Note: the PDK is modified. The flow below ran on IHP SG13G2 with a modified .lib file, in which the cells' delays, pin capacitances and power were randomly rescaled. The results are therefore not those of the original IHP SG13G2. The other PDK files (.lef, .gds, wire RC) are unchanged.

<file path="config.mk">
export PLATFORM = ihp-sg13g2
export DESIGN_NAME = sigmoid_bist
export DESIGN_NICKNAME = d
export VERILOG_FILES = /design/src/rtl/sigmoid_bist_pkg.sv /design/src/rtl/sigmoid_err_acc.sv /design/src/rtl/sigmoid_bist.sv
export SDC_FILE = /design/constraint.sdc
export NUM_CORES = 1
export LEC_CHECK = 0
export BUFFER_PORTS_ARGS = -buffer_cell sg13g2_buf_1
export CAP_MARGIN = 20
export CORE_AREA = 22 22 356 359
export DETAILED_ROUTE_END_ITERATION = 6
export DIE_AREA = 0 0 378 381
export HOLD_SLACK_MARGIN = 0.1
export LIB_FILES = /design/modified/sg13g2_stdcell_typ_1p20V_25C.lib
export SLEW_MARGIN = 20
export SYNTH_ARGS = -nofsm -noshare
export SYNTH_HDL_FRONTEND = slang
export SYNTH_SLANG_ARGS = --single-unit
export TNS_END_PERCENT = 1
</file>
<file path="constraint.sdc">
create_clock -name clk -period 16.9 [get_ports clk]
set_input_delay 1.69 -clock clk [delete_from_list [all_inputs] [get_ports clk]]
set_output_delay 1.69 -clock clk [all_outputs]
set_load 0.02 [all_outputs]
</file>
<file path="src/rtl/sigmoid_bist_pkg.sv">
// Shared widths and FSM state type for the sigmoid BIST stimulus/checker.
package sigmoid_bist_pkg;

  localparam int unsigned X_W   = 8;
  localparam int unsigned Y_W   = 16;
  localparam int unsigned SQ_W  = 32;
  localparam int unsigned ACC_W = 40;
  localparam int unsigned CNT_W = 16;

  typedef enum logic [2:0] {
    IDLE,
    FEED,
    COLLECT,
    FIN,
    DONE
  } state_e;

endpackage

</file>
<file path="src/rtl/sigmoid_err_acc.sv">
// Registers an accepted result, then adds its squared error against the ROM word
// that arrives one cycle later to a 40-bit accumulator.
module sigmoid_err_acc
  import sigmoid_bist_pkg::*;
(
  input  logic             clk,
  input  logic             rst,
  input  logic             clear_i,
  input  logic             valid_i,
  input  logic [Y_W-1:0]   y_i,
  input  logic [Y_W-1:0]   gold_i,
  output logic [ACC_W-1:0] acc_o
);

  logic             vld_q, vld_d;
  logic [Y_W-1:0]   y_q, y_d;
  logic [ACC_W-1:0] acc_q, acc_d;
  logic [Y_W-1:0]   diff_c;
  logic [SQ_W-1:0]  sq_c;

  // gold_i holds mem[j] in the cycle after result j was captured into y_q
  always_comb begin
    diff_c = (y_q >= gold_i) ? (y_q - gold_i) : (gold_i - y_q);
    sq_c   = SQ_W'(diff_c) * SQ_W'(diff_c);
    vld_d  = valid_i;
    y_d    = valid_i ? y_i : y_q;
    acc_d  = vld_q ? (acc_q + ACC_W'(sq_c)) : acc_q;
    if (clear_i) begin
      vld_d = 1'b0;
      y_d   = '0;
      acc_d = '0;
    end
  end

  always_ff @(posedge clk or posedge rst) begin
    if (rst) begin
      vld_q <= 1'b0;
      y_q   <= '0;
      acc_q <= '0;
    end else begin
      vld_q <= vld_d;
      y_q   <= y_d;
      acc_q <= acc_d;
    end
  end

  assign acc_o = acc_q;

endmodule

</file>
<file path="src/rtl/sigmoid_bist.sv">
// Drives every input code into the sigmoid datapath, collects its result stream
// and measures squared error, latency and cycle count against a golden ROM.
module sigmoid_bist
  import sigmoid_bist_pkg::*;
#(
  parameter int unsigned N_PAT   = 256,
  parameter int unsigned TIMEOUT = 1024
) (
  input  logic             clk,
  input  logic             rst,
  input  logic             start,
  output logic             busy,
  output logic             done,
  output logic             err_gap,
  output logic             err_timeout,
  output logic [X_W-1:0]   dut_x,
  output logic             dut_in_valid,
  input  logic             dut_out_valid,
  input  logic [Y_W-1:0]   dut_y,
  output logic [X_W-1:0]   gold_addr,
  input  logic [Y_W-1:0]   gold_data,
  output logic [ACC_W-1:0] mse_acc,
  output logic [31:0]      score,
  output logic [CNT_W-1:0] cycles,
  output logic [CNT_W-1:0] latency
);

  localparam int unsigned CNTX_W = CNT_W + 1;

  state_e           state_q, state_d;
  logic [CNT_W-1:0] feed_cnt_q, feed_cnt_d;
  logic [X_W-1:0]   dut_x_q, dut_x_d;
  logic             in_vld_q, in_vld_d;
  logic [CNT_W-1:0] res_cnt_q, res_cnt_d;
  logic [CNT_W-1:0] cyc_q, cyc_d;
  logic [CNT_W-1:0] lat_q, lat_d;
  logic             seen_q, seen_d;
  logic             err_gap_q, err_gap_d;
  logic             err_to_q, err_to_d;
  logic             busy_q, busy_d;
  logic             done_q, done_d;

  logic              acc_clr_c;
  logic              accept_c;
  logic              last_acc_c;
  logic              gap_c;
  logic              tout_c;
  logic [CNTX_W-1:0] cyc_inc_c;

  always_comb begin
    state_d    = state_q;
    feed_cnt_d = feed_cnt_q;
    dut_x_d    = dut_x_q;
    in_vld_d   = in_vld_q;
    res_cnt_d  = res_cnt_q;
    cyc_d      = cyc_q;
    lat_d      = lat_q;
    seen_d     = seen_q;
    err_gap_d  = err_gap_q;
    err_to_d   = err_to_q;
    acc_clr_c  = 1'b0;
    accept_c   = 1'b0;
    last_acc_c = 1'b0;
    gap_c      = 1'b0;
    tout_c     = 1'b0;
    cyc_inc_c  = {1'b0, cyc_q} + CNTX_W'(1);

    unique case (state_q)
      IDLE, DONE: begin
        if (start) begin
          state_d    = FEED;
          feed_cnt_d = '0;
          dut_x_d    = '0;
          in_vld_d   = 1'b1;
          res_cnt_d  = '0;
          cyc_d      = '0;
          lat_d      = '0;
          seen_d     = 1'b0;
          err_gap_d  = 1'b0;
          err_to_d   = 1'b0;
          acc_clr_c  = 1'b1;
        end
      end
      FEED, COLLECT: begin
        cyc_d      = cyc_q + CNT_W'(1);
        accept_c   = dut_out_valid;
        last_acc_c = dut_out_valid && (res_cnt_q == CNT_W'(N_PAT - 1));
        gap_c      = seen_q && !dut_out_valid;
        // Accepting the final result on the budget edge still counts as on time
        tout_c     = (cyc_inc_c >= CNTX_W'(TIMEOUT)) && !last_acc_c;
        if (accept_c) begin
          res_cnt_d = res_cnt_q + CNT_W'(1);
          seen_d    = 1'b1;
          if (!seen_q) begin
            lat_d = cyc_q;
          end
        end
        if (state_q == FEED) begin
          if (feed_cnt_q == CNT_W'(N_PAT - 1)) begin
            state_d  = COLLECT;
            in_vld_d = 1'b0;
            dut_x_d  = '0;
          end else begin
            feed_cnt_d = feed_cnt_q + CNT_W'(1);
            dut_x_d    = X_W'(feed_cnt_q + CNT_W'(1));
          end
        end
        if (last_acc_c) begin
          state_d = FIN;
        end
        if (gap_c || tout_c) begin
          state_d   = DONE;
          in_vld_d  = 1'b0;
          dut_x_d   = '0;
          err_gap_d = err_gap_q | gap_c;
          err_to_d  = err_to_q | tout_c;
        end
      end
      FIN: state_d = DONE;
      default: state_d = IDLE;
    endcase

    busy_d = (state_d == FEED) || (state_d == COLLECT) || (state_d == FIN);
    done_d = (state_d == DONE);
  end

  always_ff @(posedge clk or posedge rst) begin
    if (rst) begin
      state_q    <= IDLE;
      feed_cnt_q <= '0;
      dut_x_q    <= '0;
      in_vld_q   <= 1'b0;
      res_cnt_q  <= '0;
      cyc_q      <= '0;
      lat_q      <= '0;
      seen_q     <= 1'b0;
      err_gap_q  <= 1'b0;
      err_to_q   <= 1'b0;
      busy_q     <= 1'b0;
      done_q     <= 1'b0;
    end else begin
      state_q    <= state_d;
      feed_cnt_q <= feed_cnt_d;
      dut_x_q    <= dut_x_d;
      in_vld_q   <= in_vld_d;
      res_cnt_q  <= res_cnt_d;
      cyc_q      <= cyc_d;
      lat_q      <= lat_d;
      seen_q     <= seen_d;
      err_gap_q  <= err_gap_d;
      err_to_q   <= err_to_d;
      busy_q     <= busy_d;
      done_q     <= done_d;
    end
  end

  sigmoid_err_acc u_err_acc (
    .clk     (clk),
    .rst     (rst),
    .clear_i (acc_clr_c),
    .valid_i (accept_c),
    .y_i     (dut_y),
    .gold_i  (gold_data),
    .acc_o   (mse_acc)
  );

  assign busy         = busy_q;
  assign done         = done_q;
  assign err_gap      = err_gap_q;
  assign err_timeout  = err_to_q;
  assign dut_x        = dut_x_q;
  assign dut_in_valid = in_vld_q;
  assign gold_addr    = res_cnt_q[X_W-1:0];
  assign score        = mse_acc[ACC_W-1:8];
  assign cycles       = cyc_q;
  assign latency      = lat_q;

endmodule

</file>
<file path="ihp-sg13g2_excerpts/config.mk">
# From ihp-sg13g2/config.mk (excerpt)
# The design's config.mk overrides what is set with ?=.
export DONT_USE_CELLS += \
sg13g2_lgcp_1 \
sg13g2_sighold \
sg13g2_slgcp_1 \
sg13g2_dfrbp_2
export IO_PLACER_V ?= Metal2
export IO_PLACER_H ?= Metal3
export CORE_MARGIN ?= 17.5
export PLACE_DENSITY ?= 0.65
export MIN_ROUTING_LAYER    ?= Metal2
export MAX_ROUTING_LAYER    ?= Metal5
</file>
<file path="ihp-sg13g2_excerpts/tech.lef">
# From ihp-sg13g2/lef/sg13g2_tech.lef (excerpt)
LAYER Metal2
  TYPE ROUTING ;
  DIRECTION VERTICAL ;
  PITCH 0.48 ;
  WIDTH 0.20 ;
END Metal2
LAYER Metal3
  TYPE ROUTING ;
  DIRECTION HORIZONTAL ;
  PITCH 0.42 ;
  WIDTH 0.20 ;
END Metal3
LAYER Metal4
  TYPE ROUTING ;
  DIRECTION VERTICAL ;
  PITCH 0.48 ;
  WIDTH 0.20 ;
END Metal4
LAYER Metal5
  TYPE ROUTING ;
  DIRECTION HORIZONTAL ;
  PITCH 0.42 ;
  WIDTH 0.20 ;
END Metal5
# From ihp-sg13g2/lef/sg13g2_stdcell.lef (excerpt)
SITE CoreSite
  CLASS CORE ;
  SIZE 0.48 BY 3.78 ;
END CoreSite
</file>
<file path="ihp-sg13g2_excerpts/setRC.tcl">
# From ihp-sg13g2/setRC.tcl (excerpt)
# Resistance in kohm and capacitance in pF, per um of wire. Final timing uses extracted values instead.
set_layer_rc -layer Metal2 -resistance 2.53519E-03 -capacitance 1.69121E-04
set_layer_rc -layer Metal3 -resistance 1.54329E-03 -capacitance 1.82832E-04
set_layer_rc -layer Metal4 -resistance 6.31424E-04 -capacitance 1.66454E-04
set_layer_rc -layer Metal5 -resistance 6.84051E-04 -capacitance 8.57431E-05
set_wire_rc -signal -resistance 2.07259E-03 -capacitance 1.73072E-04
set_wire_rc -clock -resistance 2.48603E-03 -capacitance 1.44812E-04
</file>
<file path="ihp-sg13g2_excerpts/modified/cells.lib">
/* Modified .lib (not the original IHP SG13G2 values) */
/* Excerpt of the modified library that the flow read. Cells: for some kinds of gate, the type with
   the most total area after synthesis (run 1). Some cells of the worst setup path after synthesis
   (run 1) are included. Delay tables are given for some arcs of that path, cut to the rows and
   columns near its slews and loads. Where several tables fit an arc's edges, the slowest sets its
   delay; tables that set no delay on this path are left out. The other tables are samples, cut to
   their first index points. Everything else is left out. */
/* /design/modified/sg13g2_stdcell_typ_1p20V_25C.lib (modified) */
library (sg13g2_stdcell_typ_1p20V_25C) {
  delay_model : table_lookup;
  capacitive_load_unit (1,pf);
  leakage_power_unit : "1pW";
  time_unit : "1ns";
  voltage_unit : "1V";
  nom_voltage : 1.2;
  power_lut_template (POWER_7x7ds1) {
    variable_1 : input_transition_time;
    variable_2 : total_output_net_capacitance;
  }
  lu_table_template (TIMING_DELAY_7x7ds1) {
    variable_1 : input_net_transition;
    variable_2 : total_output_net_capacitance;
  }
  power_lut_template (passive_POWER_7x1ds1) {
    variable_1 : input_transition_time;
  }
  cell (sg13g2_a21oi_1) {
    area : 9.072;
    cell_leakage_power : 77.8444;
    pin (Y) {
      direction : "output";
      function : "!((A1*A2)+B1)";
      max_capacitance : 0.3;
    }
    pin (A1) {
      direction : "input";
      capacitance : 0.00364684;
    }
    pin (A2) {
      direction : "input";
      capacitance : 0.00368988;
    }
    pin (B1) {
      direction : "input";
      capacitance : 0.00348273;
    }
  }
  cell (sg13g2_a221oi_1) {
    area : 14.5152;
    pin (Y) {
      direction : "output";
      function : "!((A1*A2)+(B1*B2)+C1)";
      max_capacitance : 0.3;
      timing () {
        related_pin : "B2";
        timing_sense : negative_unate;
        timing_type : combinational;
        when : "(A1 * !A2 * B1 * !C1)";
        cell_rise (TIMING_DELAY_7x7ds1) {
          index_1 ("0.0186, 0.0966, 0.174, 0.3294");
          index_2 ("0.001, 0.0234, 0.039");
          values ( \
            "0.179251, 0.512523, 0.741736", \
            "0.227566, 0.563775, 0.793544", \
            "0.263007, 0.608449, 0.838497", \
            "0.317399, 0.694702, 0.928971" \
          );
        }
      }
    }
    pin (A1) {
      direction : "input";
      capacitance : 0.00358953;
    }
    pin (A2) {
      direction : "input";
      capacitance : 0.00363299;
    }
    pin (B1) {
      direction : "input";
      capacitance : 0.00353868;
    }
    pin (B2) {
      direction : "input";
      capacitance : 0.00365491;
    }
    pin (C1) {
      direction : "input";
      capacitance : 0.00345564;
    }
  }
  cell (sg13g2_and2_1) {
    area : 9.072;
    cell_leakage_power : 115.592;
    pin (X) {
      direction : "output";
      function : "(A*B)";
      max_capacitance : 0.3;
      timing () {
        related_pin : "A";
        timing_sense : positive_unate;
        timing_type : combinational;
        cell_rise (TIMING_DELAY_7x7ds1) {
          index_1 ("0.0186, 0.0966, 0.174");
          index_2 ("0.001, 0.0234, 0.039");
          values ( \
            "0.0835348, 0.170203, 0.225269", \
            "0.124094, 0.211989, 0.266959", \
            "0.15071, 0.239646, 0.2949" \
          );
        }
      }
    }
    pin (A) {
      direction : "input";
      capacitance : 0.00226288;
    }
    pin (B) {
      direction : "input";
      capacitance : 0.00225715;
    }
  }
  cell (sg13g2_buf_1) {
    area : 7.2576;
    cell_leakage_power : 92.6663;
    pin (X) {
      direction : "output";
      function : "A";
      max_capacitance : 0.3;
    }
    pin (A) {
      direction : "input";
      capacitance : 0.00208232;
    }
  }
  cell (sg13g2_buf_2) {
    area : 9.072;
    pin (X) {
      direction : "output";
      function : "A";
      max_capacitance : 0.6;
      timing () {
        related_pin : "A";
        timing_sense : positive_unate;
        timing_type : combinational;
        cell_rise (TIMING_DELAY_7x7ds1) {
          index_1 ("0.0186, 0.0966, 0.174, 0.3294");
          index_2 ("0.001, 0.0468");
          values ( \
            "0.0633572, 0.142608", \
            "0.105664, 0.186137", \
            "0.133038, 0.215185", \
            "0.172655, 0.25958" \
          );
        }
      }
    }
    pin (A) {
      direction : "input";
      capacitance : 0.00240972;
    }
  }
  cell (sg13g2_dfrbpq_1) {
    area : 48.9888;
    cell_leakage_power : 245.048;
    pin (Q) {
      direction : "output";
      function : "IQ";
      max_capacitance : 0.3;
      timing () {
        related_pin : "CLK";
        timing_sense : non_unate;
        timing_type : rising_edge;
        cell_rise (TIMING_DELAY_7x7ds1) {
          index_1 ("0.0186, 0.0966, 0.174");
          index_2 ("0.001, 0.0234, 0.039");
          values ( \
            "0.198516, 0.281376, 0.336387", \
            "0.246231, 0.329822, 0.38498", \
            "0.278831, 0.362268, 0.417412" \
          );
        }
      }
    }
    pin (CLK) {
      direction : "input";
      capacitance : 0.00360058;
      internal_power () {
        rise_power (passive_POWER_7x1ds1) {
          index_1 ("0.0186, 0.0966, 0.174");
          values ( \
            "0.00784323, 0.00756895, 0.0075877" \
          );
        }
      }
    }
    pin (D) {
      direction : "input";
      capacitance : 0.00184551;
    }
    pin (RESET_B) {
      direction : "input";
      capacitance : 0.00661266;
    }
    ff (IQ,IQN) {
      clear : "RESET_B'";
      clocked_on : "CLK";
      next_state : "D";
    }
  }
  cell (sg13g2_inv_1) {
    area : 5.4432;
    cell_leakage_power : 27.0914;
    pin (Y) {
      direction : "output";
      function : "!(A)";
      max_capacitance : 0.3;
      timing () {
        related_pin : "A";
        timing_sense : negative_unate;
        timing_type : combinational;
        cell_rise (TIMING_DELAY_7x7ds1) {
          index_1 ("0.0186, 0.0966, 0.174");
          index_2 ("0.001, 0.0234");
          values ( \
            "0.0322866, 0.133288", \
            "0.0625384, 0.199985", \
            "0.0776511, 0.252817" \
          );
        }
      }
    }
    pin (A) {
      direction : "input";
      capacitance : 0.00332624;
    }
  }
  cell (sg13g2_mux2_1) {
    area : 18.144;
    cell_leakage_power : 128.096;
    pin (X) {
      direction : "output";
      function : "(!S*A0)+(S*A1)";
      max_capacitance : 0.3;
      timing () {
        related_pin : "A0";
        timing_sense : positive_unate;
        timing_type : combinational;
        cell_rise (TIMING_DELAY_7x7ds1) {
          index_1 ("0.0186, 0.0966");
          index_2 ("0.001, 0.0234, 0.039");
          values ( \
            "0.117421, 0.222382, 0.288357", \
            "0.170204, 0.27566, 0.341778" \
          );
        }
      }
    }
    pin (A0) {
      direction : "input";
      capacitance : 0.00269713;
    }
    pin (A1) {
      direction : "input";
      capacitance : 0.00279807;
    }
    pin (S) {
      direction : "input";
      capacitance : 0.0048988;
    }
  }
  cell (sg13g2_nand2_1) {
    area : 7.2576;
    cell_leakage_power : 41.4353;
    pin (Y) {
      direction : "output";
      function : "!(A*B)";
      max_capacitance : 0.3;
    }
    pin (A) {
      direction : "input";
      capacitance : 0.00305909;
    }
    pin (B) {
      direction : "input";
      capacitance : 0.00315681;
    }
  }
  cell (sg13g2_nand3b_1) {
    area : 12.7008;
    pin (Y) {
      direction : "output";
      function : "!(!A_N*B*C)";
      max_capacitance : 0.3;
      timing () {
        related_pin : "B";
        timing_sense : negative_unate;
        timing_type : combinational;
        cell_fall (TIMING_DELAY_7x7ds1) {
          index_1 ("0.0186, 0.0966, 0.174");
          index_2 ("0.001, 0.0234, 0.039");
          values ( \
            "0.0686024, 0.234752, 0.348609", \
            "0.098854, 0.275646, 0.390067", \
            "0.119579, 0.313589, 0.43012" \
          );
        }
      }
    }
    pin (A_N) {
      direction : "input";
      capacitance : 0.00235591;
    }
    pin (B) {
      direction : "input";
      capacitance : 0.00315148;
    }
    pin (C) {
      direction : "input";
      capacitance : 0.00316923;
    }
  }
  cell (sg13g2_nor2_1) {
    area : 7.2576;
    cell_leakage_power : 33.1694;
    pin (Y) {
      direction : "output";
      function : "!(A+B)";
      max_capacitance : 0.3;
    }
    pin (A) {
      direction : "input";
      capacitance : 0.00264539;
    }
    pin (B) {
      direction : "input";
      capacitance : 0.00253958;
    }
  }
  cell (sg13g2_nor2_2) {
    area : 10.8864;
    pin (Y) {
      direction : "output";
      function : "!(A+B)";
      max_capacitance : 0.3;
      timing () {
        related_pin : "A";
        timing_sense : negative_unate;
        timing_type : combinational;
        cell_fall (TIMING_DELAY_7x7ds1) {
          index_1 ("0.174, 0.3294, 0.6408, 1.263");
          index_2 ("0.001, 0.0234");
          values ( \
            "0.0763376, 0.144943", \
            "0.0993951, 0.194251", \
            "0.130391, 0.264397", \
            "0.169871, 0.357706" \
          );
        }
      }
    }
    pin (A) {
      direction : "input";
      capacitance : 0.00504889;
    }
    pin (B) {
      direction : "input";
      capacitance : 0.00487576;
    }
  }
  cell (sg13g2_o21ai_1) {
    area : 9.072;
    cell_leakage_power : 102.578;
    pin (Y) {
      direction : "output";
      function : "!((A1+A2)*B1)";
      max_capacitance : 0.3;
      timing () {
        related_pin : "A1";
        timing_sense : negative_unate;
        timing_type : combinational;
        cell_fall (TIMING_DELAY_7x7ds1) {
          index_1 ("0.0186, 0.0966, 0.174, 0.3294");
          index_2 ("0.001, 0.0234");
          values ( \
            "0.0722946, 0.220559", \
            "0.114211, 0.275426", \
            "0.140222, 0.321825", \
            "0.173893, 0.397096" \
          );
        }
      }
      internal_power () {
        related_pin : "B1";
        rise_power (POWER_7x7ds1) {
          index_1 ("0.0186, 0.0966");
          index_2 ("0.001, 0.0234");
          values ( \
            "0.000897593, 0.00116979", \
            "0.000816306, 0.00104469" \
          );
        }
      }
    }
    pin (A1) {
      direction : "input";
      capacitance : 0.00357384;
    }
    pin (A2) {
      direction : "input";
      capacitance : 0.00354104;
    }
    pin (B1) {
      direction : "input";
      capacitance : 0.00340221;
    }
  }
  cell (sg13g2_or2_1) {
    area : 9.072;
    cell_leakage_power : 47.1069;
    pin (X) {
      direction : "output";
      function : "(A+B)";
      max_capacitance : 0.3;
    }
    pin (A) {
      direction : "input";
      capacitance : 0.00281437;
    }
    pin (B) {
      direction : "input";
      capacitance : 0.00261872;
    }
  }
  cell (sg13g2_or3_1) {
    area : 12.7008;
    pin (X) {
      direction : "output";
      function : "(A+B+C)";
      max_capacitance : 0.3;
      timing () {
        related_pin : "B";
        timing_sense : positive_unate;
        timing_type : combinational;
        cell_fall (TIMING_DELAY_7x7ds1) {
          index_1 ("0.0186, 0.0966, 0.174");
          index_2 ("0.001, 0.0234");
          values ( \
            "0.172944, 0.274177", \
            "0.210967, 0.312561", \
            "0.239178, 0.342908" \
          );
        }
      }
    }
    pin (A) {
      direction : "input";
      capacitance : 0.00295742;
    }
    pin (B) {
      direction : "input";
      capacitance : 0.0028815;
    }
    pin (C) {
      direction : "input";
      capacitance : 0.00273951;
    }
  }
  cell (sg13g2_xnor2_1) {
    area : 14.5152;
    cell_leakage_power : 161.657;
    pin (Y) {
      direction : "output";
      function : "!(A^B)";
      max_capacitance : 0.3;
      timing () {
        related_pin : "B";
        timing_sense : positive_unate;
        timing_type : combinational;
        when : "A";
        cell_rise (TIMING_DELAY_7x7ds1) {
          index_1 ("0.0966, 0.174");
          index_2 ("0.001, 0.0234");
          values ( \
            "0.15752, 0.264799", \
            "0.191036, 0.299719" \
          );
        }
      }
      internal_power () {
        related_pin : "B";
        rise_power (POWER_7x7ds1) {
          index_1 ("0.0186, 0.0966, 0.174");
          index_2 ("0.001, 0.0234");
          values ( \
            "0.00501144, 0.00499061", \
            "0.00479901, 0.00489833", \
            "0.00480252, 0.00490711" \
          );
        }
      }
    }
    pin (A) {
      direction : "input";
      capacitance : 0.00680237;
    }
    pin (B) {
      direction : "input";
      capacitance : 0.00615686;
    }
  }
}
</file>
# results with the modified .lib
# Yosys cells after proc, flatten, opt, wreduce, memory -nomap -nowiden
# Cells that the tools add are included.
dict set report op_classes {
  n_addsub 7
  mul 1
  div_mod_pow 0
  n_lt_le_gt_ge 2
  eq_ne 18
  shifts 0
  mux 42
  bitwise 2
  reduce_logical 21
}
# op count
set ops {}
lappend ops {{2-to-1 mux 16 bit} 9}
lappend ops {{case mux 16 bit (2 select lines)} 4}
lappend ops {{2-to-1 mux 40 bit} 2}
lappend ops {{adder 16 x 1 -> 16 bit (second input constant)} 3}
lappend ops {{adder 40 x 32 -> 40 bit} 1}
lappend ops {{equality test 16 x 8 -> 1 bit (second input constant)} 2}
lappend ops {{multiplier 16 x 16 -> 32 bit} 1}
lappend ops {{2-to-1 mux 8 bit} 4}
lappend ops {{subtractor 16 bit} 2}
lappend ops {{adder 16 x 1 -> 17 bit (second input constant)} 1}
lappend ops {{>= comparator 17 x 11 -> 1 bit (second input constant)} 1}
lappend ops {{>= comparator 16 bit} 1}
lappend ops {{case mux 8 bit (2 select lines)} 1}
lappend ops {{2-to-1 mux 3 bit} 5}
lappend ops {{equality test 3 x 2 -> 1 bit (second input constant)} 4}
lappend ops {{2-to-1 mux 1 bit} 12}
lappend ops {{inequality test 2 bit (second input constant)} 6}
lappend ops {{AND reduction 4 bit} 3}
lappend ops {{case mux 3 bit (3 select lines)} 1}
lappend ops {{AND reduction 3 bit} 3}
lappend ops {{case mux 1 bit (2 select lines)} 4}
lappend ops {{equality test 3 x 1 -> 1 bit (second input constant)} 2}
lappend ops {{equality test 3 bit (second input constant)} 2}
lappend ops {{inequality test 3 bit (second input constant)} 2}
lappend ops {{other kinds (8)} 17}
dict set report word_totals {
  regBits 138
  latch_bits 0
  ram_bits 0
  romBits 0
  memories 0
}

# Depth between registers and ports, before layout
# Gate-level depths: netlist (run 1).
dict set report logic_depth {
  word_depth 10
  mapped_depth 49
}

# Modules after synthesis
# A second synthesis (run 1) with hierarchy kept.
dict set report hier_totals {
  cells_unflattened 3419
  hier_area_um2 39181.1
}
# mod n_inst cells_each area_per_inst_um2
set modules_own_cells {}
lappend modules_own_cells {sigmoid_err_acc 1 2957 31762.1}
lappend modules_own_cells {sigmoid_bist 1 462 7418.9}

# Worst setup path before layout (run 1)
# No wires, ideal clock.
dict set report synth_timing {
  path_kind {input to register}
  startpoint {input port gold_data[3]}
  endpoint {register u_err_acc.acc_q[31], in the netlist u_err_acc.acc_o[31]}
  t_arrival_ns 10.207
  required_ns 16.739
  slack_ns 6.531
  stages 43
  path_buffers 8
  path_cell_list {buf_8 > xor2_1 > nor2_2 > a221oi_1 > buf_2 > o21ai_1 > buf_2 > o21ai_1 > buf_4 > buf_8 > nand3b_1 > a221oi_1 > buf_4 > nand2b_2 > xor2_1 > xnor2_1 > xnor2_1 > xor2_1 > [... 7 more ...] > a21o_2 > nand4_1 > nand4_1 > a21oi_1 > o21ai_1 > a21oi_2 > o21ai_1 > buf_2 > a21oi_2 > a21o_1 > nand4_1 > o21ai_1 > a21o_1 > a21oi_2 > or3_1 > a21oi_1 > xnor2_1 > nor2_1}
}
dict set report synth_between {
  elab_chain_len 6
  word_cells_on_any_way 8
}
# item line_no
set synth_lines {}
lappend synth_lines {{from (decl)} sigmoid_bist.sv:21} ;# input logic [Y_W-1:0] gold_data,
lappend synth_lines {{subtractor 16 bit or >= comparator 16 bit (tied branches)} sigmoid_err_acc.sv:23} ;# diff_c = (y_q >= gold_i) ? (y_q - gold_i) : (gold_i - y_q);
lappend synth_lines {{2-to-1 mux 16 bit (*)} sigmoid_err_acc.sv:23}
lappend synth_lines {{multiplier 16 x 16 -> 32 bit (*)} sigmoid_err_acc.sv:24} ;# sq_c = SQ_W'(diff_c) * SQ_W'(diff_c);
lappend synth_lines {{adder 40 x 32 -> 40 bit (*)} sigmoid_err_acc.sv:27} ;# acc_d = vld_q ? (acc_q + ACC_W'(sq_c)) : acc_q;
lappend synth_lines {{2-to-1 mux 40 bit (*)} sigmoid_err_acc.sv:27}
lappend synth_lines {{2-to-1 mux 40 bit (*)} sigmoid_err_acc.sv:28} ;# if (clear_i) begin
lappend synth_lines {{to (signal assigned)} sigmoid_err_acc.sv:39} ;# acc_q <= '0;
lappend synth_lines {{to (signal assigned)} sigmoid_err_acc.sv:43} ;# acc_q <= acc_d;
lappend synth_lines {{to (decl)} sigmoid_err_acc.sv:17} ;# logic [ACC_W-1:0] acc_q, acc_d;
# Mark *: on every way between the ends. The rest lies on a longest branch, timed or not. The select of a mux whose other input is x is not followed.
# A chain may end at the register's enable or synchronous reset.

# Worst setup path in the final report (run 1)
# Same ends and word-level chain as after synthesis.

# Cells and area after synthesis (run 1), for the excerpt's cell types
# cell count area_um2
set synth_cells_by_type {}
lappend synth_cells_by_type {dfrbpq_1 137 6711.5}
lappend synth_cells_by_type {xnor2_1 338 4906.1}
lappend synth_cells_by_type {o21ai_1 364 3302.2}
lappend synth_cells_by_type {buf_1 401 2910.3}
lappend synth_cells_by_type {nor2_1 355 2576.4}
lappend synth_cells_by_type {nand2_1 346 2511.1}
lappend synth_cells_by_type {a21oi_1 274 2485.7}
lappend synth_cells_by_type {a221oi_1 82 1190.2}
lappend synth_cells_by_type {mux2_1 41 743.9}
lappend synth_cells_by_type {and2_1 71 644.1}
lappend synth_cells_by_type {inv_1 114 620.5}
lappend synth_cells_by_type {or2_1 50 453.6}
lappend synth_cells_by_type {buf_2 30 272.2}
lappend synth_cells_by_type {or3_1 16 203.2}
lappend synth_cells_by_type {nand3b_1 14 177.8}
lappend synth_cells_by_type {nor2_2 4 43.5}
lappend synth_cells_by_type {{other types (20)} 814 8964.0}
lappend synth_cells_by_type {total 3451 38716.6}

# Worst setup path after synthesis (run 1), arc by arc
# No wires, ideal clock.
dict set report synth_launch {
  path_kind {input to register}
  input_arrival_ns 1.6900
}
# cell arc edge_in_out input_transition_ns fanout load_pF arc_delay_ns
set synth_path_arcs {}
lappend synth_path_arcs {buf_8 {A to X} {rise to rise} 0.0000 4 0.0142 0.0588}
lappend synth_path_arcs {xor2_1 {B to X} {rise to rise} 0.0224 6 0.0262 0.3467}
lappend synth_path_arcs {nor2_2 {A to Y} {rise to fall} 0.3791 2 0.0072 0.1321}
lappend synth_path_arcs {a221oi_1 {B2 to Y} {fall to rise} 0.0955 1 0.0024 0.2486}
lappend synth_path_arcs {buf_2 {A to X} {rise to rise} 0.1733 9 0.0271 0.1795}
lappend synth_path_arcs {o21ai_1 {A1 to Y} {rise to fall} 0.0789 1 0.0024 0.1144}
lappend synth_path_arcs {buf_2 {A to X} {fall to fall} 0.0963 5 0.0161 0.1332}
lappend synth_path_arcs {o21ai_1 {A2 to Y} {fall to rise} 0.0448 1 0.0036 0.1351}
lappend synth_path_arcs {buf_4 {A to X} {rise to rise} 0.1219 6 0.0248 0.1607}
lappend synth_path_arcs {buf_8 {A to X} {rise to rise} 0.0517 10 0.0326 0.0953}
lappend synth_path_arcs {nand3b_1 {B to Y} {rise to fall} 0.0351 2 0.0069 0.1192}
lappend synth_path_arcs {a221oi_1 {B2 to Y} {fall to rise} 0.1112 1 0.0036 0.2727}
lappend synth_path_arcs {{[... 19 more ...]} -- -- -- -- -- --}
lappend synth_path_arcs {o21ai_1 {A1 to Y} {rise to fall} 0.1377 1 0.0024 0.1386}
lappend synth_path_arcs {buf_2 {A to X} {fall to fall} 0.0744 5 0.0228 0.1319}
lappend synth_path_arcs {a21oi_2 {A2 to Y} {fall to rise} 0.0549 6 0.0219 0.2110}
lappend synth_path_arcs {a21o_1 {B1 to X} {rise to rise} 0.2006 1 0.0033 0.2015}
lappend synth_path_arcs {nand4_1 {C to Y} {rise to fall} 0.0581 2 0.0064 0.1652}
lappend synth_path_arcs {o21ai_1 {A2 to Y} {fall to rise} 0.1397 1 0.0033 0.1824}
lappend synth_path_arcs {a21o_1 {A1 to X} {rise to rise} 0.1362 2 0.0108 0.2684}
lappend synth_path_arcs {a21oi_2 {A2 to Y} {rise to fall} 0.1003 3 0.0096 0.1497}
lappend synth_path_arcs {or3_1 {B to X} {fall to fall} 0.1324 1 0.0036 0.2361}
lappend synth_path_arcs {a21oi_1 {A2 to Y} {fall to rise} 0.0503 1 0.0062 0.1625}
lappend synth_path_arcs {xnor2_1 {B to Y} {rise to rise} 0.1379 1 0.0026 0.1832}
lappend synth_path_arcs {nor2_1 {B to Y} {rise to fall} 0.1130 1 0.0019 0.0590}
dict set report synth_path_end {
  t_arrival_ns 10.2072
  required_ns 16.7386
  slack_ns 6.5314
}

# results with the modified .lib
==> flow_summary.toml, run 1 <==
[route]
drc = 0
viasPerCell = 6.67
first_iter_violations = 1623
drtAntennaViolNets = 0
wl_mm = 96.2
dr.pass1.iters = 5
vias = 22800
routedWlPerCell_um = 28.1
route.metal4.wl_mm = 5.99
wl_metal3_mm = 44.1
drt-metal2-wl_mm = 45.9

[grt]
grt.overflow.total = 0
antenna_found_initial = 1
grt_pass1_wl_mm = 147
grt_max_degree = 17
grt_usage_pct = 8.54
first_global_vias = 22000

[setup_path]
cp.arrival_ns = 14.22
critPathRequiredTime_ns = 17.06
end_kind = "flop"
cp_common_cell = "o21ai_1"
critPathLaunchType = "input pin"
slowest_stage = "a21oi_1"
critical_path.max_fanout = 8
worstSetupPathType = "in2reg"
max_stage_delay_ns = 0.93

[yosys]
synth_seq_cells = 137
syn_inst = 3451
syn-num-nets = 3487
syn_avg_cell_area_um2 = 11.2
syn_area_um2 = 38700
seq_area_frac_synth_pct = 17.3
synth_warnings = 1
synth_cell_types = 36

[flow_run]
cap_violations = 0

[timing]
fmax_mhz = 71.1
tns_ns = 0
fin_crit_ns = 14.06
rsz0062_at_grt = "false"
finalHoldViolCount = 0
finalMaxSlewViolations = 0
setup_viol = 0
worstMarginPinSlew_ns = 1.07
drv_fanout = 1
fin_crit_sh_pct = 83.2
skew_ns = 0.0245
slew_headroom_pct = 57.4

[floorplan]
core_um2 = 111000
io_pins = 161
initial_core_util_pct = 34.9
num_tap_cells = 0
rows = 88
die_area_um2 = 144000
die_w_um = 378
die_y_um = 381

[hold_path]
min_path_type = "reg2reg"

[clock_tree]
clock_path_buffers = 3
cts-htree-levels = 5
cts_sinks = 137
insertion_delay_ns = 0.35
clk_pin_slew_ns = 0.03
cts_resized = 0
cts_hold_buf = 0
postCtsSetupBuffers = 0
cts_tree = "built"
numCtsBuffers = 49
cts_root_buffer = "buf_16"

[finish]
antenna_cells = 0
nNetsFinal = 3453
drive_gt1_share_pct = 2.45
layout_commonest_cell = "o21ai_1"
final_cell_mix = "o21ai_1, buf_1, nor2_1"
multi_input_area_um2 = 28000
seq_area_um2 = 6710
nFillCells = 7409
area_growth_pct = 3.98

[run_status]
status = "finished, violations left"
violations = "fanout limit"

[placed_design]
io_buffers = 160
gp_congestion = 0.572
dp_hpwl_mm = 79.5
## Yosys cell counts (all sizes together)
cell	count	area, µm²
o21ai	364	3300
nand3b	14	178
nor2	359	2620
dfrbpq	137	6710
a221oi	82	1190
nand2b	89	818
inv	114	621
mux2	41	744
nand3	139	1260
nor3	98	904
and3	27	343
xor2	107	1550
or3	16	203
nand2	351	2570
nor2b	66	599
or2	50	454
and4	13	189
a22oi	72	781
nand4	33	359
and2	71	644
a21oi	285	2650
a21o	85	1080
xnor2	338	4910
buf	444	3420
or4	5	72.6
nor4	51	555
## cell type report
type	count	share of cell area (%)
Multi-Input combinational cell	2756	69.5
Sequential cell	137	16.7
Timing Repair Buffer	359	6.47
Clock buffer	58	5.84
Inverter	114	1.54
## kinds of logic (layout without fill, tap and decap cells)
kind of cell / after synthesis / in the layout / synth area share, %
compound gates: 888 / 888 / 23.2
flops: 137 / 137 / 17.3
xor+xnor: 445 / 445 / 16.7
buf+inv: 558 / 531 / 10.4
mux: 41 / 41 / 1.92
simple gates: 1382 / 1382 / 30.4
## sequential cells by signal (all words and copies together) (netlist names)
name	cells
res_cnt_q	16
err_timeout	1
dut_x	8
err_gap	1
busy	1
u_err_acc.y_q	16
dut_in_valid	1
u_err_acc.acc_o	40
feed_cnt_q	16
seen_q	1
done	1
latency	16
state_q	2
cycles	16
u_err_acc.vld_q	1
## layer usage
layer   GRT usage, %  share of wire (%)  vias to the layer above
Metal2          20.1                 48                    10400
Metal1             -                  -                    11600
Metal5       0.00707               0.22                        -
Metal4         0.475                6.2                       26
Metal3          14.2                 46                      810
## metrics by stage
stage / setup slack [ns] / std cells / hold WS (ns) / utilization [%] / area (µm²)
floorplan: 6.53 / 3451 / 0.372 / - / 38700
global placement: 3.28 / 3366 / 0.376 / 34.2 / 37900
detailed placement: 2.74 / 3366 / 0.381 / 34.2 / 37900
CTS: 3.10 / 3424 / 0.386 / 36.3 / 40300
global route: 1.94 / 3424 / 0.413 / 36.3 / 40300
finish: 2.84 / 3424 / 0.385 / 36.3 / 40300
## worst paths after layout
check                      cells after the start  slack [ns]             endpoint             start
min in group asynchronous                      2        1.82           cycles[13]               rst
max reg2reg                                   36        3.99  u_err_acc.acc_o[31]  u_err_acc.y_q[3]
max in group asynchronous                      6       13.67     u_err_acc.y_q[7]               rst
min reg2reg                                    2        0.38             dut_x[4]          dut_x[4]
max                                           37        2.84  u_err_acc.acc_o[31]      gold_data[3]
min                                            2        0.38             dut_x[4]          dut_x[4]
## critical path, delay by kind of cell
kind	cells	cell delay, ns
AO/OA/AOI/OAI	20	7.99
XOR/XNOR	7	2.66
AND/OR/NAND/NOR	7	1.24
buffers and inverters	3	0.64
Power of run 1 is left out: the tool's default activity adds up to more than one toggle a clock period on the data nets, which glitch-free logic cannot reach.
==> run 2, diff against run 1 <==
- ABC_AREA: not set -> 1
- CORE_AREA: 22 22 356 359 -> 22 22 337 340
- DIE_AREA: 0 0 378 381 -> 0 0 359 362
- clock period: 16.9 -> 13.8 ns (I/O delays scaled with it)
# results with the modified .lib
==> run 2 against run 1 <==
The run still ends with fanout limit unresolved. Synthesized area fell by 11%. Clock skew increased by 0.0029 ns. Die area fell by 9.8%. Critical path type unchanged. Hold slack improved by 0.019 ns. Core utilization is 0.80 points higher. Via count decreased by 13%. Cell area fell by 9.0%. Sequential cell count is the same. Critical endpoint is now u_err_acc.acc_o[36]. Worst setup slack better by 2.2 ns.
==> flow_summary.toml, run 2 <==
[timing]
worstMarginPinSlew_ns = 0.742
slew_headroom_pct = 70.4
finalMaxSlewViolations = 0
skew_ns = 0.0275
rsz0062_at_grt = "false"
drv_fanout = 1
fmax_mhz = 114
tns_ns = 0
setup_viol = 0
finalHoldViolCount = 0
fin_crit_ns = 8.80
fin_crit_sh_pct = 63.8

[yosys]
syn_avg_cell_area_um2 = 10.2
synth_cell_types = 38
syn_inst = 3379
synth_seq_cells = 137
syn-num-nets = 3415
synth_top_area_share_pct = 20.4
synth.largest_area_cell = "nand2_1"
synth_warnings = 1
seq_area_frac_synth_pct = 19.5
yosys-top-cells-count = "nand2_1, inv_1, nand3_1"
syn_area_um2 = 34300
synth.most_common_cell = "nand2_1"
ys.flop_type = "dfrbpq_1"
yosys-top-cells-area = "nand2_1, dfrbpq_1, nand3_1"

[grt]
grt.overflow.total = 0
antenna_found_initial = 0
first_global_vias = 19600
grt_usage_pct = 7.28
grt_max_degree = 17
grt_pass1_wl_mm = 116

[floorplan]
initial_core_util_pct = 34.8
core_um2 = 98800
die_w_um = 359
num_tap_cells = 0
die_y_um = 362
io_pins = 161
rows = 83
die_area_um2 = 130000

[route]
vias = 19900
first_iter_violations = 929
wl_mm = 73.2
drtAntennaViolNets = 0
dr.pass1.iters = 4
viasPerCell = 5.64
drc = 0
routedWlPerCell_um = 20.7

[setup_path]
worstSetupPathType = "in2reg"
cp.arrival_ns = 8.96
critPathRequiredTime_ns = 13.95
critical_path.max_fanout = 8
end_kind = "flop"
slowest_stage = "xnor2_1"
critPathLaunchType = "input pin"
cp_common_cell = "nand2_2"
max_stage_delay_ns = 0.47

[hold_path]
min_path_type = "reg2reg"

[clock_tree]
cts_hold_buf = 0
cts_tree = "built"
insertion_delay_ns = 0.35
cts_sinks = 137
cts_resized = 0
numCtsBuffers = 49
clock_path_buffers = 3
cts_root_buffer = "buf_16"
clk_pin_slew_ns = 0.02
cts-htree-levels = 5
postCtsSetupBuffers = 0

[finish]
layout_commonest_cell = "nand2_1"
nNetsFinal = 3566
antenna_cells = 0
nFillCells = 6714
post-route-cell-area_um2 = 36600
fin_cells = 3537
drive_gt1_share_pct = 9.81
area_growth_pct = 6.70
largest_reg_flops = 40
final_cell_mix = "nand2_1, inv_1, nand3_1"

[flow_run]
cap_violations = 0

[placed_design]
io_buffers = 160
numPlacedInstances = 3479
gp_congestion = 0.565
dp_hpwl_mm = 61.7
post_dp_cell_area_um2 = 34300

[run_status]
violations = "fanout limit"
status = "finished, violations left"
run 2: cells by family after synthesis:
family	Yosys count	synth area share (%)
and+or+nand+nor	2258	54.6
DFF	137	19.5
xor gates and xnor gates	132	5.58
AOI/OAI and AO/OA	247	6.99
buffers and inverters	603	13.2
muxes	2	0.106
run 2: layer usage:
layer | global-route usage (%) | vias up | part of all wire [%] | wire length, µm
Metal2 | 16.1 | 8706 | 48 | 35300
Metal3 | 13.2 | 391 | 48 | 35500
Metal5 | 0 | - | 0.0082 | 6
Metal4 | 0.0774 | 2 | 3.2 | 2370
Metal1 | - | 10800 | - | -
run 2: area by class of cell:
class	count	area (µm²)	area share, %
Multi-Input combinational cell	2639	23100	63.1
Sequential cell	137	6710	18.3
Inverter	454	2660	7.25
Clock buffer	58	2350	6.42
Timing Repair Buffer	249	1810	4.93
run 2: final timing paths:
check,startpoint,to,slack (ns),depth (start not counted)
worst max register to register,u_err_acc.y_q[0],u_err_acc.acc_o[36],5.85,58
worst max-delay path,gold_data[2],u_err_acc.acc_o[36],5.00,59
min in group asynchronous,rst,res_cnt_q[11],1.46,2
max in group asynchronous,rst,u_err_acc.acc_o[13],10.46,8
worst min-delay path,feed_cnt_q[8],feed_cnt_q[8],0.40,2
worst min register to register,feed_cnt_q[8],feed_cnt_q[8],0.40,2
run 2: metrics by stage:
step,utilization (%),setup slack [ns],hold slack [ns]
floorplan,-,6.28,0.363
global placement,34.7,4.85,0.380
detailed placement,34.7,4.73,0.385
CTS,37.1,5.10,0.405
global route,37.1,4.08,0.438
finish,37.1,5.00,0.403
run 2: critical path, delay by kind of cell:
kind          cells  cell delay (ns)
xor+xnor          4             1.27
simple gates     48             5.12
buf+inv           7             1.18
Power of run 2 is left out for the same reason.
==> run 3, diff against run 2 <==
- clock period: 13.8 -> 8.95 ns (I/O delays scaled with it)
# results with the modified .lib
==> run 3 against run 2 <==
The flow still finishes with violations (fanout limit). Hold slack got worse by 0.0098 ns. Critical path depth decreased by 4. Via count decreased by 0.54%. Sequential share of layout area shrank 0.062 points. Largest cell class unchanged. Highest routed layer unchanged.
==> flow_summary.toml, run 3 (synthesis gave the netlist of run 2 again) <==
[finish]
final_cell_mix = "nand2_1, inv_1, nand3_1"
area_growth_pct = 7.07
largest_reg_flops = 40
fin_cells = 3550
layout_commonest_cell = "nand2_1"
antenna_cells = 0
nNetsFinal = 3579
drive_gt1_share_pct = 10.0
final_core_utilization_pct = 37.2

[timing]
finalHoldViolCount = 0
rsz0062_at_grt = "false"
drv_fanout = 1
skew_ns = 0.0233
worstMarginPinSlew_ns = 0.554
setup_viol = 0
finalMaxSlewViolations = 0
tns_ns = 0
slew_headroom_pct = 77.9
fmax_mhz = 123
fin_crit_sh_pct = 91.0
fin_crit_ns = 8.14

[setup_path]
worstSetupPathType = "in2reg"
slowest_stage = "xnor2_1"
critical_path.max_fanout = 8
critPathRequiredTime_ns = 9.12
max_stage_delay_ns = 0.43
worstReg2RegStart = "u_err_acc.y_q[2]"
cp.arrival_ns = 8.32
end_kind = "flop"
crit_start = "gold_data[3]"
critPathLaunchType = "input pin"
cp_common_cell = "nand2_2"

[clock_tree]
cts-htree-levels = 5
cts_sinks = 137
cts_root_buffer = "buf_16"
numCtsBuffers = 49
clock_path_buffers = 3
cts_tree = "built"
clk_pin_slew_ns = 0.02
insertion_delay_ns = 0.34

[route]
dr.pass1.iters = 5
wl_mm = 73.5
route.metal4.wl_mm = 2.15
wl_metal3_mm = 35.8
drtAntennaViolNets = 0
routedWlPerCell_um = 20.7
viasPerCell = 5.58
drc = 0
vias = 19800
first_iter_violations = 792
drt-metal2-wl_mm = 35.5

[run_status]
status = "finished, violations left"
violations = "fanout limit"

[placed_design]
io_buffers = 160
numPlacedInstances = 3476
gp_congestion = 0.568
dp_hpwl_mm = 61.7

[grt]
grt.overflow.total = 0
antenna_found_initial = 0
grt_usage_pct = 7.29
first_global_vias = 19500
grt_max_degree = 17
grt_pass1_wl_mm = 116

[floorplan]
num_tap_cells = 0
die_y_um = 362
core_um2 = 98800
rows = 83
initial_core_util_pct = 34.8
die_w_um = 359
die_area_um2 = 130000
io_pins = 161

[hold_path]
hold_start = "feed_cnt_q[15]"
min_path_type = "reg2reg"

[flow_run]
cap_violations = 0
run 3: cell types whose count changed in the layout (fill, tap and decap cells not counted), sizes merged:
cell  change
buf      +13
run 3: cell type report:
| class | count | area (µm²) |
|---|---|---|
| fillers | 6698 | 62000 |
| multi-input cells | 2639 | 23100 |
| flip-flops and latches | 137 | 6710 |
| inverters | 454 | 2660 |
| clock buffers | 58 | 2350 |
| repair buffers | 262 | 1920 |
run 3: per-stage QoR:
step | hold WS, ns | setup slack [ns] | instance area, µm²
detailed placement | 0.386 | 0.439 | 34300
CTS | 0.397 | 0.801 | 36600
finish | 0.394 | 0.806 | 36800
global route | 0.417 | 0.00289 | 36800
floorplan | 0.363 | 1.92 | 34300
global placement | 0.382 | 0.619 | 34300
run 3: final timing paths:
check / endpoint / slack [ns] / cells after the start
max: u_err_acc.acc_o[39] / 0.81 / 55
min: feed_cnt_q[15] / 0.39 / 2
max reg2reg: u_err_acc.acc_o[39] / 1.19 / 54
min reg2reg: feed_cnt_q[15] / 0.39 / 2
max in group asynchronous: u_err_acc.acc_o[13] / 6.16 / 7
min in group asynchronous: res_cnt_q[1] / 1.18 / 2
run 3: layer usage:
layer | vias to the layer above | share of wire (%) | track usage (%)
Metal1 | 10900 | - | -
Metal2 | 8629 | 48 | 15.9
Metal3 | 325 | 49 | 13.3
Metal4 | 6 | 2.9 | 0.123
Metal5 | - | 0.042 | 0
run 3: repair_timing:
item                       in CTS  in global routing
hold buffers                    0                  0
setup endpoints to repair       0                  8
gates resized for setup         0                  4
setup buffers                   0                 16
run 3: critical path, delay by kind of cell:
| family | cells | cell delay (ns) |
|---|---|---|
| compound gates | 1 | 0.32 |
| xor+xnor | 7 | 2.15 |
| buf+inv | 7 | 0.81 |
| simple gates | 40 | 4.13 |
Power of run 3 is left out for the same reason.
